**config.mk**
```make
export PLATFORM = ihp-sg13g2
export DESIGN_NAME = sva_result_collector
export DESIGN_NICKNAME = d
export VERILOG_FILES = /design/src/rtl/sva_result_collector.sv
export SDC_FILE = /design/constraint.sdc
export NUM_CORES = 1
export LEC_CHECK = 0
export BUFFER_PORTS_ARGS = -buffer_cell sg13g2_buf_2
export CAP_MARGIN = 20
export CORE_ASPECT_RATIO = 0.7
export CORE_UTILIZATION = 40
export DETAILED_ROUTE_END_ITERATION = 8
export GPL_ROUTABILITY_DRIVEN = 1
export SLEW_MARGIN = 20
export SYNTH_ARGS = -nofsm -noshare
export SYNTH_HDL_FRONTEND = slang
export SYNTH_SLANG_ARGS = --single-unit
```
**constraint.sdc**
```tcl
create_clock -name sys_clk -period 3.72 [get_ports sys_clk]
set_input_delay 0.558 -clock sys_clk [delete_from_list [all_inputs] [get_ports sys_clk]]
set_output_delay 0.558 -clock sys_clk [all_outputs]
set_load 0.01 [all_outputs]
```
**src/rtl/sva_result_collector.sv**
```systemverilog
// sva_result_collector
//   Collects the per-evaluation pulses of an SVA-FSM checker (succ, fail,
//   lazy_succ) into gclk periods. The periods are delimited by tick, the
//   checker's gclk posedge flag. One record per non-empty period goes into a
//   small first-word-fall-through FIFO. The block also keeps saturating
//   totals, the index of the first failing period and a sticky verdict.
//
// Ports
//   sys_clk, sys_rst   clock; synchronous active-low reset
//   tick               closes the current period (its pulses belong to it)
//   succ/fail/lazy_succ checker pulses, any combination per cycle
//   clr                synchronous clear, same effect as reset
//   rec_valid/rec_ready FIFO head handshake; rec_period/succ/fail/lazy = head
//   tot_succ/fail/lazy saturating totals over closed periods
//   first_fail_valid/first_fail_period  first period with a fail
//   verdict            0 IDLE, 1 PENDING, 2 PASS, 3 FAIL
//   drop_cnt           saturating count of records lost to a full FIFO
//   overflow           sticky: drop or any counter saturation
module sva_result_collector #(
  parameter int CNT_WIDTH    = 8,
  parameter int TOT_WIDTH    = 16,
  parameter int PERIOD_WIDTH = 16,
  parameter int FIFO_DEPTH   = 4
) (
  input  logic                    sys_clk,
  input  logic                    sys_rst,
  input  logic                    tick,
  input  logic                    succ,
  input  logic                    fail,
  input  logic                    lazy_succ,
  input  logic                    clr,
  output logic                    rec_valid,
  input  logic                    rec_ready,
  output logic [PERIOD_WIDTH-1:0] rec_period,
  output logic [CNT_WIDTH-1:0]    rec_succ,
  output logic [CNT_WIDTH-1:0]    rec_fail,
  output logic [CNT_WIDTH-1:0]    rec_lazy,
  output logic [TOT_WIDTH-1:0]    tot_succ,
  output logic [TOT_WIDTH-1:0]    tot_fail,
  output logic [TOT_WIDTH-1:0]    tot_lazy,
  output logic                    first_fail_valid,
  output logic [PERIOD_WIDTH-1:0] first_fail_period,
  output logic [1:0]              verdict,
  output logic [TOT_WIDTH-1:0]    drop_cnt,
  output logic                    overflow
);

  localparam int PTR_W = $clog2(FIFO_DEPTH);

  typedef enum logic [1:0] {
    V_IDLE    = 2'd0,
    V_PENDING = 2'd1,
    V_PASS    = 2'd2,
    V_FAIL    = 2'd3
  } verdict_t;

  // Returns {saturated, value}: value+pulse, held at all-ones.
  function automatic logic [CNT_WIDTH:0] sat_inc_cnt(input logic [CNT_WIDTH-1:0] c,
                                                     input logic p);
    if (p && (c == {CNT_WIDTH{1'b1}})) return {1'b1, c};
    return {1'b0, c + {{(CNT_WIDTH-1){1'b0}}, p}};
  endfunction

  // Returns {saturated, value}: total+count, clamped to all-ones.
  function automatic logic [TOT_WIDTH:0] sat_add_tot(input logic [TOT_WIDTH-1:0] t,
                                                     input logic [CNT_WIDTH-1:0] c);
    logic [TOT_WIDTH:0] s;
    s = {1'b0, t} + (TOT_WIDTH+1)'(c);
    if (s[TOT_WIDTH]) return {1'b1, {TOT_WIDTH{1'b1}}};
    return s;
  endfunction

  logic [CNT_WIDTH-1:0]    p_succ, p_fail, p_lazy;
  logic [PERIOD_WIDTH-1:0] period_idx;
  logic [PTR_W:0]          wr_ptr, rd_ptr;
  logic [PERIOD_WIDTH-1:0] mem_period [FIFO_DEPTH];
  logic [CNT_WIDTH-1:0]    mem_succ   [FIFO_DEPTH];
  logic [CNT_WIDTH-1:0]    mem_fail   [FIFO_DEPTH];
  logic [CNT_WIDTH-1:0]    mem_lazy   [FIFO_DEPTH];
  verdict_t                state_q, state_d;

  logic [CNT_WIDTH:0]      inc_s, inc_f, inc_l;
  logic [TOT_WIDTH:0]      add_s, add_f, add_l;
  logic [CNT_WIDTH-1:0]    c_succ, c_fail, c_lazy;
  logic                    cnt_sat, tot_sat, has_rec, full, pop, push, drop;

  // Closing counts: running count plus this cycle's pulses
  always_comb begin
    inc_s   = sat_inc_cnt(p_succ, succ);
    inc_f   = sat_inc_cnt(p_fail, fail);
    inc_l   = sat_inc_cnt(p_lazy, lazy_succ);
    c_succ  = inc_s[CNT_WIDTH-1:0];
    c_fail  = inc_f[CNT_WIDTH-1:0];
    c_lazy  = inc_l[CNT_WIDTH-1:0];
    cnt_sat = inc_s[CNT_WIDTH] | inc_f[CNT_WIDTH] | inc_l[CNT_WIDTH];
    add_s   = sat_add_tot(tot_succ, c_succ);
    add_f   = sat_add_tot(tot_fail, c_fail);
    add_l   = sat_add_tot(tot_lazy, c_lazy);
    tot_sat = add_s[TOT_WIDTH] | add_f[TOT_WIDTH] | add_l[TOT_WIDTH];
    has_rec = (c_succ != '0) || (c_fail != '0) || (c_lazy != '0);
  end

  // FIFO control; extra pointer bit separates full from empty. A pop in the
  // same cycle frees the slot a push into a full FIFO lands in.
  assign full      = (wr_ptr[PTR_W] != rd_ptr[PTR_W]) &&
                     (wr_ptr[PTR_W-1:0] == rd_ptr[PTR_W-1:0]);
  assign rec_valid = (wr_ptr != rd_ptr);
  assign pop       = rec_valid && rec_ready;
  assign push      = tick && has_rec && (!full || pop);
  assign drop      = tick && has_rec && full && !pop;

  assign rec_period = mem_period[rd_ptr[PTR_W-1:0]];
  assign rec_succ   = mem_succ[rd_ptr[PTR_W-1:0]];
  assign rec_fail   = mem_fail[rd_ptr[PTR_W-1:0]];
  assign rec_lazy   = mem_lazy[rd_ptr[PTR_W-1:0]];

  // Accumulation, totals and FIFO storage
  always_ff @(posedge sys_clk) begin
    if (!sys_rst || clr) begin
      p_succ            <= '0;
      p_fail            <= '0;
      p_lazy            <= '0;
      period_idx        <= '0;
      tot_succ          <= '0;
      tot_fail          <= '0;
      tot_lazy          <= '0;
      first_fail_valid  <= 1'b0;
      first_fail_period <= '0;
      drop_cnt          <= '0;
      overflow          <= 1'b0;
      wr_ptr            <= '0;
      rd_ptr            <= '0;
      for (int i = 0; i < FIFO_DEPTH; i++) begin
        mem_period[i] <= '0;
        mem_succ[i]   <= '0;
        mem_fail[i]   <= '0;
        mem_lazy[i]   <= '0;
      end
    end else begin
      if (tick) begin
        p_succ     <= '0;
        p_fail     <= '0;
        p_lazy     <= '0;
        period_idx <= period_idx + 1'b1;
        tot_succ   <= add_s[TOT_WIDTH-1:0];
        tot_fail   <= add_f[TOT_WIDTH-1:0];
        tot_lazy   <= add_l[TOT_WIDTH-1:0];
        if ((c_fail != '0) && !first_fail_valid) begin
          first_fail_valid  <= 1'b1;
          first_fail_period <= period_idx;
        end
      end else begin
        p_succ <= c_succ;
        p_fail <= c_fail;
        p_lazy <= c_lazy;
      end
      if (push) begin
        mem_period[wr_ptr[PTR_W-1:0]] <= period_idx;
        mem_succ[wr_ptr[PTR_W-1:0]]   <= c_succ;
        mem_fail[wr_ptr[PTR_W-1:0]]   <= c_fail;
        mem_lazy[wr_ptr[PTR_W-1:0]]   <= c_lazy;
        wr_ptr                        <= wr_ptr + 1'b1;
      end
      if (pop) rd_ptr <= rd_ptr + 1'b1;
      if (drop && (drop_cnt != {TOT_WIDTH{1'b1}})) drop_cnt <= drop_cnt + 1'b1;
      if (drop || cnt_sat || (tick && tot_sat)) overflow <= 1'b1;
    end
  end

  // Verdict FSM, advanced only at tick; a fail in the period always wins
  always_ff @(posedge sys_clk) begin
    if (!sys_rst || clr) state_q <= V_IDLE;
    else                 state_q <= state_d;
  end

  always_comb begin
    state_d = state_q;
    if (tick) begin
      if (c_fail != '0) begin
        state_d = V_FAIL;
      end else begin
        case (state_q)
          V_IDLE, V_PENDING: state_d = (add_s[TOT_WIDTH-1:0] != '0) ? V_PASS : V_PENDING;
          default:           state_d = state_q;
        endcase
      end
    end
  end

  assign verdict = state_q;

endmodule

```
**ihp-sg13g2_excerpts/config.mk**
```make
# From ihp-sg13g2/config.mk (excerpt)
# The design's config.mk overrides what is set with ?=.
export DONT_USE_CELLS += \
sg13g2_lgcp_1 \
sg13g2_sighold \
sg13g2_slgcp_1 \
sg13g2_dfrbp_2
export MIN_ROUTING_LAYER    ?= Metal2
export MAX_ROUTING_LAYER    ?= Metal5
```
**ihp-sg13g2_excerpts/tech.lef**
```lef
# From ihp-sg13g2/lef/sg13g2_tech.lef (excerpt)
LAYER Metal2
  TYPE ROUTING ;
  DIRECTION VERTICAL ;
  PITCH 0.48 ;
  WIDTH 0.20 ;
END Metal2
LAYER Metal3
  TYPE ROUTING ;
  DIRECTION HORIZONTAL ;
  PITCH 0.42 ;
  WIDTH 0.20 ;
END Metal3
LAYER Metal4
  TYPE ROUTING ;
  DIRECTION VERTICAL ;
  PITCH 0.48 ;
  WIDTH 0.20 ;
END Metal4
LAYER Metal5
  TYPE ROUTING ;
  DIRECTION HORIZONTAL ;
  PITCH 0.42 ;
  WIDTH 0.20 ;
END Metal5
# From ihp-sg13g2/lef/sg13g2_stdcell.lef (excerpt)
SITE CoreSite
  CLASS CORE ;
  SIZE 0.48 BY 3.78 ;
END CoreSite
```
**ihp-sg13g2_excerpts/setRC.tcl**
```tcl
# From ihp-sg13g2/setRC.tcl (excerpt)
# kohm/um and pF/um, for estimates until the routed wires are extracted.
set_layer_rc -layer Metal2 -resistance 2.53519E-03 -capacitance 1.69121E-04
set_layer_rc -layer Metal3 -resistance 1.54329E-03 -capacitance 1.82832E-04
set_layer_rc -layer Metal4 -resistance 6.31424E-04 -capacitance 1.66454E-04
set_layer_rc -layer Metal5 -resistance 6.84051E-04 -capacitance 8.57431E-05
set_wire_rc -signal -resistance 2.07259E-03 -capacitance 1.73072E-04
set_wire_rc -clock -resistance 2.48603E-03 -capacitance 1.44812E-04
```
**ihp-sg13g2_excerpts/cells.lib**
```liberty
/* An excerpt, not the whole library; the values are those that the flow read. It holds, for a
   selection of cell families, the type with the most total area after synthesis of run 1. It also
   covers part of the worst setup path after layout of run 1. Some of that path's arcs have their
   delay table, with only the index points near the path's slews and loads. Of an arc's conditions,
   only those that set its delay on the path are kept. Everything else is left out. */
/* ihp-sg13g2/lib/sg13g2_stdcell_typ_1p20V_25C.lib */
library (sg13g2_stdcell_typ_1p20V_25C) {
  delay_model : table_lookup;
  capacitive_load_unit (1,pf);
  leakage_power_unit : "1pW";
  time_unit : "1ns";
  voltage_unit : "1V";
  nom_temperature : 25;
  nom_voltage : 1.2;
  operating_conditions (sg13g2_stdcell_typ_1p20V_25C) {
    process : 1;
    temperature : 25;
    voltage : 1.2;
  }
  lu_table_template (TIMING_DELAY_7x7ds1) {
    variable_1 : input_net_transition;
    variable_2 : total_output_net_capacitance;
  }
  cell (sg13g2_a21o_1) {
    area : 12.7008;
    pin (X) {
      direction : "output";
      function : "((A1*A2)+B1)";
      max_capacitance : 0.3;
      timing () {
        related_pin : "A2";
        timing_sense : positive_unate;
        timing_type : combinational;
        when : "!B1";
        cell_rise (TIMING_DELAY_7x7ds1) {
          index_1 ("0.0966, 0.174, 0.3294");
          index_2 ("0.0234, 0.039");
          values ( \
            "0.188922, 0.232824", \
            "0.214277, 0.258252", \
            "0.252846, 0.296815" \
          );
        }
      }
    }
    pin (A1) {
      direction : "input";
      capacitance : 0.00271758;
    }
    pin (A2) {
      direction : "input";
      capacitance : 0.00280734;
    }
    pin (B1) {
      direction : "input";
      capacitance : 0.00263163;
    }
  }
  cell (sg13g2_a21oi_1) {
    area : 9.072;
    pin (Y) {
      direction : "output";
      function : "!((A1*A2)+B1)";
      max_capacitance : 0.3;
      timing () {
        related_pin : "A2";
        timing_sense : negative_unate;
        timing_type : combinational;
        cell_rise (TIMING_DELAY_7x7ds1) {
          index_1 ("0.0186, 0.0966, 0.174");
          index_2 ("0.001, 0.0234");
          values ( \
            "0.0549455, 0.186451", \
            "0.0831245, 0.219637", \
            "0.100136, 0.247476" \
          );
        }
      }
    }
    pin (A1) {
      direction : "input";
      capacitance : 0.00301392;
    }
    pin (A2) {
      direction : "input";
      capacitance : 0.00304949;
    }
    pin (B1) {
      direction : "input";
      capacitance : 0.00287829;
    }
  }
  cell (sg13g2_and4_1) {
    area : 14.5152;
    pin (X) {
      direction : "output";
      function : "(A*B*C*D)";
      max_capacitance : 0.3;
      timing () {
        related_pin : "A";
        timing_sense : positive_unate;
        timing_type : combinational;
        cell_rise (TIMING_DELAY_7x7ds1) {
          index_1 ("0.0186, 0.0966, 0.174");
          index_2 ("0.001, 0.0234, 0.039, 0.0648");
          values ( \
            "0.113783, 0.19665, 0.242218, 0.314731", \
            "0.14386, 0.227413, 0.2729, 0.345443", \
            "0.168425, 0.252895, 0.298685, 0.371451" \
          );
        }
      }
    }
    pin (A) {
      direction : "input";
      capacitance : 0.00236977;
    }
    pin (B) {
      direction : "input";
      capacitance : 0.00249579;
    }
    pin (C) {
      direction : "input";
      capacitance : 0.00249119;
    }
    pin (D) {
      direction : "input";
      capacitance : 0.00249915;
    }
  }
  cell (sg13g2_buf_1) {
    area : 7.2576;
    cell_leakage_power : 110.317;
    pin (X) {
      direction : "output";
      function : "A";
      max_capacitance : 0.3;
      timing () {
        related_pin : "A";
        timing_sense : positive_unate;
        timing_type : combinational;
        cell_fall (TIMING_DELAY_7x7ds1) {
          index_1 ("0.174, 0.3294");
          index_2 ("0.0234, 0.039");
          values ( \
            "0.163464, 0.198522", \
            "0.194589, 0.229552" \
          );
        }
      }
    }
    pin (A) {
      direction : "input";
      capacitance : 0.00226339;
    }
  }
  cell (sg13g2_dfrbpq_1) {
    area : 48.9888;
    cell_leakage_power : 510.516;
    pin (Q) {
      direction : "output";
      function : "IQ";
      max_capacitance : 0.3;
    }
    pin (CLK) {
      direction : "input";
      capacitance : 0.00276968;
    }
    pin (D) {
      direction : "input";
      capacitance : 0.00141962;
    }
    pin (RESET_B) {
      direction : "input";
      capacitance : 0.00508666;
    }
    ff (IQ,IQN) {
      clear : "RESET_B'";
      clocked_on : "CLK";
      next_state : "D";
    }
  }
  cell (sg13g2_mux4_1) {
    area : 38.1024;
    cell_leakage_power : 464.975;
    pin (X) {
      direction : "output";
      function : "(A0*(!S0*!S1))+(A1*(S0*!S1))+(A2*(!S0*S1))+(A3*(S0*S1))";
      max_capacitance : 0.3;
    }
    pin (A0) {
      direction : "input";
      capacitance : 0.0027824;
    }
    pin (A1) {
      direction : "input";
      capacitance : 0.00275974;
    }
    pin (A2) {
      direction : "input";
      capacitance : 0.00278105;
    }
    pin (A3) {
      direction : "input";
      capacitance : 0.00284281;
    }
    pin (S0) {
      direction : "input";
      capacitance : 0.00824878;
    }
    pin (S1) {
      direction : "input";
      capacitance : 0.00501805;
    }
  }
  cell (sg13g2_nand2_1) {
    area : 7.2576;
    pin (Y) {
      direction : "output";
      function : "!(A*B)";
      max_capacitance : 0.3;
      timing () {
        related_pin : "B";
        timing_sense : negative_unate;
        timing_type : combinational;
        cell_rise (TIMING_DELAY_7x7ds1) {
          index_1 ("0.0186, 0.0966, 0.174, 0.3294");
          index_2 ("0.001, 0.0234, 0.039");
          values ( \
            "0.0264791, 0.090237, 0.133536", \
            "0.0522366, 0.133473, 0.178013", \
            "0.0659379, 0.1681, 0.217453", \
            "0.0840519, 0.222351, 0.284003" \
          );
        }
      }
    }
    pin (A) {
      direction : "input";
      capacitance : 0.00288593;
    }
    pin (B) {
      direction : "input";
      capacitance : 0.00297812;
    }
  }
  cell (sg13g2_nand3_1) {
    area : 9.072;
    cell_leakage_power : 87.1848;
    pin (Y) {
      direction : "output";
      function : "!(A*B*C)";
      max_capacitance : 0.3;
    }
    pin (A) {
      direction : "input";
      capacitance : 0.00287977;
    }
    pin (B) {
      direction : "input";
      capacitance : 0.00300949;
    }
    pin (C) {
      direction : "input";
      capacitance : 0.00297917;
    }
  }
  cell (sg13g2_o21ai_1) {
    area : 9.072;
    cell_leakage_power : 126.64;
    pin (Y) {
      direction : "output";
      function : "!((A1+A2)*B1)";
      max_capacitance : 0.3;
      timing () {
        related_pin : "A1";
        timing_sense : negative_unate;
        timing_type : combinational;
        cell_fall (TIMING_DELAY_7x7ds1) {
          index_1 ("0.0966, 0.174, 0.3294");
          index_2 ("0.001, 0.0234, 0.039");
          values ( \
            "0.0732122, 0.176555, 0.241735", \
            "0.089886, 0.206298, 0.274053", \
            "0.11147, 0.254549, 0.329951" \
          );
        }
      }
    }
    pin (A1) {
      direction : "input";
      capacitance : 0.00337155;
    }
    pin (A2) {
      direction : "input";
      capacitance : 0.0033406;
    }
    pin (B1) {
      direction : "input";
      capacitance : 0.00320963;
    }
  }
}
```
Cells and area after synthesis of run 1, for the excerpt's cell types
{"cell_type": "dfrbpq_1", "n": 292, "area_um2": 14304.7}
{"cell_type": "o21ai_1", "n": 221, "area_um2": 2004.9}
{"cell_type": "mux4_1", "n": 40, "area_um2": 1524.1}
{"cell_type": "nand3_1", "n": 167, "area_um2": 1515.0}
{"cell_type": "buf_1", "n": 132, "area_um2": 958.0}
{"cell_type": "nand2_1", "n": 126, "area_um2": 914.5}
{"cell_type": "a21oi_1", "n": 93, "area_um2": 843.7}
{"cell_type": "a21o_1", "n": 20, "area_um2": 254.0}
{"cell_type": "and4_1", "n": 13, "area_um2": 188.7}
{"cell_type": "types not in the excerpt (26)", "n": 552, "area_um2": 5315.3}
{"cell_type": "all cells", "n": 1656, "area_um2": 27822.9}

Cell delays on the worst setup path of the routed design of run 1
Loads are pin plus wire capacitance. Wire resistance can move a delay away from a plain table lookup.
{"block": "layout_launch", "path_type": "input to register", "input_arrival_ns": 0.5580}
{"cell_type": "buf_2", "arc": "A->X", "edges": "rise->rise", "wire_delay_in_ns": 0.0000, "input_transition_ns": 0.0001, "load_pF": 0.0079, "cell_delay_ns": 0.0577}
{"cell_type": "and4_1", "arc": "A->X", "edges": "rise->rise", "wire_delay_in_ns": 0.0001, "input_transition_ns": 0.0267, "load_pF": 0.0335, "cell_delay_ns": 0.2289}
{"cell_type": "buf_1", "arc": "A->X", "edges": "rise->rise", "wire_delay_in_ns": 0.0006, "input_transition_ns": 0.1519, "load_pF": 0.0332, "cell_delay_ns": 0.1918}
{"cell_type": "a21o_1", "arc": "A2->X", "edges": "rise->rise", "wire_delay_in_ns": 0.0005, "input_transition_ns": 0.1414, "load_pF": 0.0273, "cell_delay_ns": 0.2143}
{"cell_type": "nand2_2", "arc": "A->Y", "edges": "rise->fall", "wire_delay_in_ns": 0.0004, "input_transition_ns": 0.1196, "load_pF": 0.0560, "cell_delay_ns": 0.2000}
{"cell_type": "nand2_1", "arc": "B->Y", "edges": "fall->rise", "wire_delay_in_ns": 0.0007, "input_transition_ns": 0.1797, "load_pF": 0.0088, "cell_delay_ns": 0.1024}
{"cell_type": "nand4_1", "arc": "D->Y", "edges": "rise->fall", "wire_delay_in_ns": 0.0001, "input_transition_ns": 0.0752, "load_pF": 0.0062, "cell_delay_ns": 0.1436}
{"cell_type": "a221oi_1", "arc": "A2->Y", "edges": "fall->rise", "wire_delay_in_ns": 0.0001, "input_transition_ns": 0.1204, "load_pF": 0.0369, "cell_delay_ns": 0.4755}
{"cell_type": "o21ai_1", "arc": "A2->Y", "edges": "rise->fall", "wire_delay_in_ns": 0.0008, "input_transition_ns": 0.5088, "load_pF": 0.0312, "cell_delay_ns": 0.3278}
{"cell_type": "buf_1", "arc": "A->X", "edges": "fall->fall", "wire_delay_in_ns": 0.0003, "input_transition_ns": 0.2482, "load_pF": 0.0340, "cell_delay_ns": 0.2017}
{"cell_type": "nand2_1", "arc": "B->Y", "edges": "fall->rise", "wire_delay_in_ns": 0.0007, "input_transition_ns": 0.1125, "load_pF": 0.0235, "cell_delay_ns": 0.1409}
{"cell_type": "o21ai_1", "arc": "A1->Y", "edges": "rise->fall", "wire_delay_in_ns": 0.0002, "input_transition_ns": 0.1159, "load_pF": 0.0065, "cell_delay_ns": 0.1033}
{"cell_type": "a21oi_1", "arc": "A2->Y", "edges": "fall->rise", "wire_delay_in_ns": 0.0001, "input_transition_ns": 0.0674, "load_pF": 0.0031, "cell_delay_ns": 0.0853}
{"block": "layout_path_end", "t_arrival_ns": 3.0358, "required_ns": 3.8621, "setup_slack_ns": 0.8262}

==> results of run 1 <==
## worst paths after layout
check / cells after the start / slack, ps / end / startpoint
setup / recovery: 13 / 830 / tot_succ[2] / succ
hold reg to reg: 2 / 280 / mem_lazy[3][0] / mem_lazy[3][0]
setup reg to reg: 11 / 920 / tot_fail[0] / p_fail[1]
hold / removal: 2 / 280 / mem_lazy[3][0] / mem_lazy[3][0]
## worst max-delay path: stages
cell and delay [ps]:
buf_2 60, and4_1 230, buf_1 190, a21o_1 210, nand2_2 200, nand2_1 100
nand4_1 140, a221oi_1 480, o21ai_1 330, buf_1 200, nand2_1 140, o21ai_1 100
a21oi_1 90
## final cells by class
cell class / instances / area [µm²]
inverter: 84 / 457
sequential: 292 / 14300
clock inverter: 1 / 10.9
tie: 292 / 2120
timing repair buffer: 275 / 2240
multi-input combinational: 1117 / 11800
clock buffer: 49 / 2220
fill: 3988 / 35900
## cells in the mapped netlist (all sizes together)
master / instances / area share
nand2b: 14 / 0.0046
inv: 84 / 0.016
a21o: 20 / 0.0091
mux4: 40 / 0.055
a221oi: 28 / 0.015
xor2: 11 / 0.0057
or2: 13 / 0.0042
nor2: 128 / 0.034
or3: 4 / 0.0018
nor2b: 10 / 0.0034
dfrbpq: 292 / 0.51
tiehi: 1 / 0.00026
nand4: 22 / 0.0086
and4: 13 / 0.0068
or4: 7 / 0.0037
and2: 29 / 0.0095
xnor2: 51 / 0.027
mux2: 7 / 0.0046
nand3b: 5 / 0.0023
nor3: 54 / 0.018
nand2: 127 / 0.033
a21oi: 93 / 0.030
o21ai: 221 / 0.072
and3: 19 / 0.0087
a22oi: 24 / 0.0094
buf: 162 / 0.045
nand3: 167 / 0.054
nor4: 10 / 0.0043
## kinds of logic after synthesis
logic type,Yosys count,share of synthesized area
and+or+nand+nor,622,0.197
AOI/OAI and AO/OA,386,0.135
DFF,292,0.514
buffers and inverters,246,0.0610
xor gates and xnor gates,62,0.0323
muxes,47,0.0593
other,1,0.000261
## routing by layer
layer / part of all wire / wire [µm] / global-route usage / vias up
Metal2: 0.48 / 27700 / 0.181 / 5873
Metal4: 0.017 / 1010 / 0.000520 / 0
Metal3: 0.51 / 29600 / 0.158 / 196
Metal5: 0 / 0 / 0 / -
Metal1: - / - / - / 6667
## where the power goes
| group | internal, mW | switching, mW |
|---|---|---|
| Clock | 1.92 | 0.975 |
| Combinational | 0.0538 | 0.132 |
| Sequential | 4.27 | 0.00689 |
## registers in the layout (all words and copies together), names as in the netlist, 16 cells and up, named ones only
name               flops
tot_succ              16
mem_succ              32
mem_fail              32
first_fail_period     16
mem_lazy              32
mem_period            64
period_idx            16
tot_lazy              16
tot_fail              16
drop_cnt              16
## per-stage QoR
| step | utilization | total power [mW] | hold slack (ps) | area (µm²) |
|---|---|---|---|---|
| 5_1_grt | 0.481 | 7.53 | 300 | 33200 |
| 3_5_place_dp | 0.448 | 4.49 | 277 | 30900 |
| 6_report | 0.481 | 7.35 | 282 | 33200 |
| 2_1_floorplan | - | 4.43 | 262 | 29900 |
| 3_3_place_gp | 0.448 | 4.49 | 271 | 30900 |
| 4_1_cts | 0.481 | 7.38 | 284 | 33200 |
## placed cells by master (no fill, tap or decap), drive strengths merged, types with 29 or more instances in the layout
cell    count
nor2      128
o21ai     221
buf       324
a21oi      93
and2       29
nor3       54
nand3     167
inv        85
nand2     127
xnor2      51
tiehi     292
mux4       40
dfrbpq    292
==> flow_metrics.env, run 1 <==
export IMPL_status="complete, no violations"
export IMPL_post_route_period_util=0.778
export IMPL_clockBufferDepth=3
export IMPL_die_area_um2=89500
export IMPL_yosysUniqueCellTypes=35
export IMPL_antenna_found_initial=0
export IMPL_instances_no_fill=2110
export IMPL_p_leak_nw=2400
export IMPL_drt_initial_drc_count=632
export IMPL_grt_start_max_net_pins=9
export IMPL_hold_viol=0
export IMPL_tap_cell_count=0
export IMPL_relSlewSlack=0.772
export IMPL_ys_seq_area_frac=0.514
export IMPL_fin_skew_ps=10.1
export IMPL_area_growth_pct=19.2
export IMPL_power_density_nw_per_um2=222
export IMPL_start_kind="input pin"
export IMPL_grt_pass1_vias=13426
export IMPL_fin_tns_setup_ps=0
export IMPL_drc_errors=0
export IMPL_drv_fanout=0
export IMPL_vias=12736
export IMPL_yosysWarnings=1
export IMPL_ant_nets=0
export IMPL_max_freq_mhz=346
export IMPL_globalplace_congestion=0.533
export IMPL_post_cts_resized_instances=0
export IMPL_postSynthAreaPerCell_um2=16.8
export IMPL_drive_gt1_frac=0.0919
export IMPL_grt_first_pass_wirelength_mm=90.3
export IMPL_worst_pin_slew_ps=571
export IMPL_preCtsSetupSlack_ps=618
export IMPL_placed_cells=2060
export IMPL_slew_viol_final=0
export IMPL_die_width_um=350
export IMPL_h_tree_depth=3
export IMPL_boundaryPins=133
export IMPL_worst_endpoint_arrival_ps=3040
export IMPL_via_per_inst=6.04
export IMPL_placementRows=58
export IMPL_ir_worst_vdd_mv=8.31
export IMPL_routed_wl_mm=58.3
export IMPL_cts_tree="done"
export IMPL_setup_violations=0
export IMPL_drtPass1Iterations=5
export IMPL_cp_end_kind="register"
export IMPL_hold_buffers=0
export IMPL_worstSkewPairLatency_ps=280
export IMPL_post_drt_wl_per_cell_um=27.6
export IMPL_cts_setup_buffers=0
export IMPL_worstPathRequired_ps=3860
export IMPL_crit_fanout=8
export IMPL_core_area_um2=69000
export IMPL_grt_overflow_total=0
export IMPL_finalNetCount=2116
export IMPL_worst_slack_ps=826
export IMPL_min_path_type="register to register"
export IMPL_clkSinkCount=292
export IMPL_start_util=0.403
export IMPL_dp_hpwl_mm=45.9
export IMPL_cap_viol_max_count=0
export IMPL_die_h_um=256
export IMPL_diodes=0
export IMPL_rsz0062_at_grt="false"
export IMPL_ys_ff_latch=292
export IMPL_fin_crit_ps=2890
export IMPL_grt_usage=0.0846
export IMPL_netlist_area_um2=27800
export IMPL_crit_type="input pin to register"
export IMPL_syn_inst=1656
export IMPL_cts_buffers=46
export IMPL_port_buffers=132
export IMPL_clkTransAtPathRegs_ps=20
export IMPL_cts_root_buf="buf_16"
Power figures use the tool's default switching activity.
==> inputs of run 2 (changes only) <==
Clock period 3.72 ns to 2.4 ns, I/O delays scaled along.
==> run 2 against run 1 <==
Net effect:
- first-iteration DRC count down 3.0%
- global-route usage is essentially flat
- register-to-register slack got worse by 780 ps
- utilization increased by 0.93 points
- setup slack worse by 680 ps
- routed wire length is essentially flat
- sequential power is 55% higher
- hold slack is essentially flat
- highest routed layer is now Metal5
==> flow_metrics.env, run 2 (synthesized netlist as in run 1, its figures left out) <==
export IMPL_antenna_found_initial=0
export IMPL_worstPathRequired_ps=2550
export IMPL_total_power_mw=11.4
export IMPL_cp_top_family="simple AND/OR/NAND/NOR gates"
export IMPL_die_area_um2=89500
export IMPL_core_area_um2=69000
export IMPL_drtPass1Iterations=5
export IMPL_worstPathCellList="and4_1, buf_1, a21o_1, nand3_1, nor2_1, nor3_1, a221oi_1, buf_2, o21ai_1, o21ai_1, and4_1, a21o_1"
export IMPL_area_growth_pct=21.5
export IMPL_post_route_period_util=0.941
export IMPL_largest_register_ffs=64
export IMPL_slowest_stage="a221oi_1"
export IMPL_start_util=0.403
export IMPL_fin_crit_ps=2260
export IMPL_max_freq_mhz=443
export IMPL_grt_first_pass_wirelength_mm=90.7
export IMPL_metal3WireLength_mm=29.4
export IMPL_drive_gt1_frac=0.106
export IMPL_diodes=0
export IMPL_num_fill_cells=3986
export IMPL_slew_viol_final=0
export IMPL_die_h_um=256
export IMPL_tap_cell_count=0
export IMPL_cap_viol_max_count=0
export IMPL_preCtsSetupSlack_ps=-104
export IMPL_p_leak_nw=2370
export IMPL_final_area_um2=33800
export IMPL_crit_type="register to register"
export IMPL_relSlewSlack=0.809
export IMPL_drt_metal2_wl_mm=27.8
export IMPL_globalplace_congestion=0.526
export IMPL_routed_wl_mm=58.3
export IMPL_regMostFlops="mem_period"
export IMPL_clockBufferDepth=3
export IMPL_post_route_util=0.490
export IMPL_worstSkewPairLatency_ps=270
export IMPL_placementRows=58
export IMPL_ant_nets=0
export IMPL_rsz0062_at_grt="false"
export IMPL_cpPeakStageDelay_ps=270
export IMPL_h_tree_depth=3
export IMPL_cts_root_buf="buf_16"
export IMPL_post_drt_wl_per_cell_um=26.8
export IMPL_grt_pass1_vias=13518
export IMPL_place_area_um2=31500
export IMPL_start_kind="register"
export IMPL_min_path_type="register to register"
export IMPL_worst_pin_slew_ps=479
export IMPL_most_common_layout_cells="dfrbpq_1, tiehi, o21ai_1"
export IMPL_combPwrFrac=0.026
export IMPL_p_switching_mw=1.73
export IMPL_ir_worst_vdd_mv=6.50
export IMPL_reg2reg_setup_slack_ps=140
export IMPL_internal_power_mw=9.68
export IMPL_cts_tree="done"
export IMPL_critPathBufInv=2
export IMPL_clkSinkCount=292
export IMPL_hold_buffers=0
export IMPL_grt_overflow_total=0
export IMPL_fin_tns_setup_ps=0
export IMPL_drv_fanout=0
export IMPL_grt_start_max_net_pins=9
export IMPL_die_width_um=350
export IMPL_drt_initial_drc_count=613
export IMPL_hold_viol=0
export IMPL_fin_skew_ps=5.91
export IMPL_via_per_inst=5.90
export IMPL_boundaryPins=133
export IMPL_cp_end_kind="register"
export IMPL_clkTransAtPathRegs_ps=30
export IMPL_worst_slack_ps=143
export IMPL_cts_buffers=46
export IMPL_grt_usage=0.0845
export IMPL_dp_hpwl_mm=46.3
export IMPL_setup_violations=0
export IMPL_power_density_nw_per_um2=337
export IMPL_drc_errors=0
export IMPL_power_frac_clock=0.394
export IMPL_metal4RoutedLength_um=929
export IMPL_port_buffers=132
export IMPL_finalNetCount=2182
export IMPL_pwr_share_seq=0.581
export IMPL_vias=12831
export IMPL_status="complete, no violations"
export IMPL_switching_share=0.152
export IMPL_crit_fanout=7
export IMPL_worst_endpoint_arrival_ps=2410
[run 2: changes by cell type in the layout (fill, tap and decap cells not counted), sizes merged]
cell / previous run / this run
buf: 324 / 390
[run 2: routing by layer]
| metal | part of all wire | global-route usage | vias to the layer above |
|---|---|---|---|
| Metal4 | 0.016 | 0.000237 | 4 |
| Metal2 | 0.48 | 0.182 | 5828 |
| Metal1 | - | - | 6814 |
| Metal3 | 0.51 | 0.157 | 185 |
| Metal5 | 0.0011 | 0.000306 | - |
[run 2: what timing repair did]
action | in CTS | in global routing
setup buffers | 0 | 11
endpoints found under the setup margin | 0 | 94
resized for setup | 0 | 8
hold endpoints to repair | 0 | 0
[run 2: layout make-up]
type	count	area [µm²]	share of cell area
flip-flops and latches	292	14300	0.423
multi-input cells	1117	11800	0.350
repair buffers	341	2870	0.0849
clock buffers	49	2220	0.0657
tie cells	292	2120	0.0627
inverters	84	457	0.0135
clock inverters	1	10.9	0.000322
[run 2: power groups by stage]
stage	clock, mW	sequential [mW]	combinational (mW)
final	4.49	6.62	0.296
after detailed placement	0	6.68	0.288
after global placement	0	6.68	0.286
after CTS	4.55	6.62	0.289
after floorplan	0	6.67	0.203
after global routing	4.74	6.62	0.331
[run 2: worst paths after layout]
kind,depth (start not counted),endpoint,start
setup / recovery,12,verdict[0],p_succ[2]
hold / removal,2,mem_lazy[3][1],mem_lazy[3][1]
setup reg to reg,12,verdict[0],p_succ[2]
hold reg to reg,2,mem_lazy[3][1],mem_lazy[3][1]
[run 2: per-stage QoR]
step	hold slack, ps	std cells
detailed placement	277	2115
CTS	284	2165
global route	296	2176
finish	282	2176
floorplan	262	1947
global placement	273	2115
[run 2: tightest hold or removal path: stages, from the launching register on]
cell and delay (ps):
dfrbpq_1 170, nand2_1 40, o21ai_1 40
==> inputs of run 3 (changes only) <==
Settings changed: CORE_UTILIZATION 40 to 30.
==> run 3 against run 2 <==
Net effect:
- sequential cell count is the same
- clock power is essentially flat
- die area rose by 29%
- largest power group unchanged
- critical path depth unchanged
- final area is essentially flat
- critical endpoint is now tot_succ[14]
- highest routed layer is now Metal4
==> flow_metrics.env, run 3 (synthesized netlist as in run 1, its figures left out) <==
export IMPL_status="complete, no violations"
export IMPL_die_area_um2=116000
export IMPL_post_drt_wl_per_cell_um=28.1
export IMPL_area_growth_pct=21.6
export IMPL_cts_buffers=46
export IMPL_max_freq_mhz=440
export IMPL_grt_first_pass_wirelength_mm=93.7
export IMPL_reg2reg_setup_slack_ps=130
export IMPL_drive_gt1_frac=0.106
export IMPL_cp_end_kind="register"
export IMPL_relSlewSlack=0.819
export IMPL_finalNetCount=2179
export IMPL_power_density_nw_per_um2=338
export IMPL_seq_area_um2=14300
export IMPL_drc_errors=0
export IMPL_ant_nets=0
export IMPL_largest_register_ffs=64
export IMPL_boundaryPins=133
export IMPL_setup_violations=0
export IMPL_p_leak_nw=3790
export IMPL_fin_skew_ps=9.93
export IMPL_worstPathRequired_ps=2550
export IMPL_grt_overflow_total=0
export IMPL_min_path_type="register to register"
export IMPL_die_width_um=399
export IMPL_crit_type="register to register"
export IMPL_regMostFlops="mem_period"
export IMPL_via_per_inst=5.99
export IMPL_clkSinkCount=292
export IMPL_cpPeakStageDelay_ps=300
export IMPL_worst_endpoint_arrival_ps=2420
export IMPL_num_fill_cells=5853
export IMPL_start_util=0.302
export IMPL_fin_crit_ps=2270
export IMPL_clockBufferDepth=3
export IMPL_drv_fanout=0
export IMPL_post_route_period_util=0.947
export IMPL_grt_start_max_net_pins=9
export IMPL_grt_usage=0.0678
export IMPL_port_buffers=132
export IMPL_crit_fanout=8
export IMPL_grt_pass1_vias=13624
export IMPL_placementRows=67
export IMPL_final_area_um2=33800
export IMPL_worstSkewPairLatency_ps=270
export IMPL_multi_input_area_um2=11800
export IMPL_ir_worst_vdd_mv=5.47
export IMPL_worstPathCellList="buf_2, o21ai_1, a221oi_1, a21oi_1, o21ai_1, nand4_1, a221oi_1, buf_1, o21ai_1, nor3_2, and4_1, nor3_1"
export IMPL_vias=13015
export IMPL_die_h_um=290
export IMPL_tap_cell_count=0
export IMPL_dp_hpwl_mm=48.5
export IMPL_diodes=0
export IMPL_drt_initial_drc_count=597
export IMPL_core_area_um2=92000
export IMPL_fin_hold_ws_ps=282
export IMPL_hold_viol=0
export IMPL_h_tree_depth=3
export IMPL_cts_root_buf="buf_16"
export IMPL_cap_viol_max_count=0
export IMPL_clkTransAtPathRegs_ps=20
export IMPL_antenna_found_initial=0
export IMPL_worst_pin_slew_ps=453
export IMPL_routed_wl_mm=61.2
export IMPL_start_kind="register"
export IMPL_cp_top_family="compound AO/OA/AOI/OAI gates"
export IMPL_drtPass1Iterations=5
export IMPL_critPathBufInv=2
export IMPL_slowest_stage="a221oi_1"
export IMPL_globalplace_congestion=0.497
export IMPL_cts_tree="done"
export IMPL_place_area_um2=31500
export IMPL_slew_viol_final=0
export IMPL_most_common_layout_cells="dfrbpq_1, tiehi, o21ai_1"
export IMPL_cp_common_cell="o21ai_1"
## run 3: cell types whose count changed in the layout (fill, tap and decap cells not counted)
cell    delta
buf_4      -1
nor2_2     -1
buf_2      -2
nor3_1     +1
and4_1     -1
buf_1      -4
and4_2     +1
nor3_2     -1
buf_8      +4
nor2_1     +1
## run 3: worst paths after layout
kind                   from             end  cells past startpoint
max               p_succ[0]    tot_succ[14]                     12
min reg2reg  mem_succ[3][3]  mem_succ[3][3]                      2
max reg2reg       p_succ[0]    tot_succ[14]                     12
min          mem_succ[3][3]  mem_succ[3][3]                      2
## run 3: cell type report
cell class	count	share of cell area
tie cells	292	0.0626
inverters	84	0.0135
flip-flops and latches	292	0.423
multi-input cells	1117	0.349
repair buffers	338	0.0858
clock inverters	1	0.000322
clock buffers	49	0.0657
## run 3: worst min-delay path, stage by stage (launching register included)
cell and delay [ps]:
dfrbpq_1 170, nand2_1 30, o21ai_1 40
## run 3: power by group
part           total [mW]  switching [mW]  internal (mW)
Sequential           6.62          0.0110           6.61
Combinational       0.300           0.207         0.0925
Clock                4.51            1.53           2.97
Total                11.4            1.75           9.68
## run 3: what timing repair did
action / CTS / global route
setup endpoints to repair: 1 / 44
hold buffers: 0 / 0
setup buffers: 1 / 9
gates resized for setup: 0 / 6
pin swaps: 1 / 10
## run 3: routing by layer
metal / GRT usage / up-vias / routed length, µm
Metal1: - / 6814 / -
Metal2: 0.149 / 5998 / 30200
Metal3: 0.123 / 203 / 29800
Metal4: 0.00127 / 0 / 1190
Metal5: 0 / - / 0
## run 3: stage by stage
step | total power [mW] | cells | setup slack, ps | util | setup TNS (ps)
after floorplan | 6.87 | 1947 | 204 | - | 0
after global placement | 6.97 | 2112 | -13.6 | 0.342 | -13.6
after detailed placement | 6.97 | 2113 | -205 | 0.342 | -3890
after CTS | 11.5 | 2164 | 65.8 | 0.367 | 0
after global routing | 11.7 | 2173 | -25.3 | 0.368 | -73.5
final | 11.4 | 2173 | 127 | 0.368 | 0
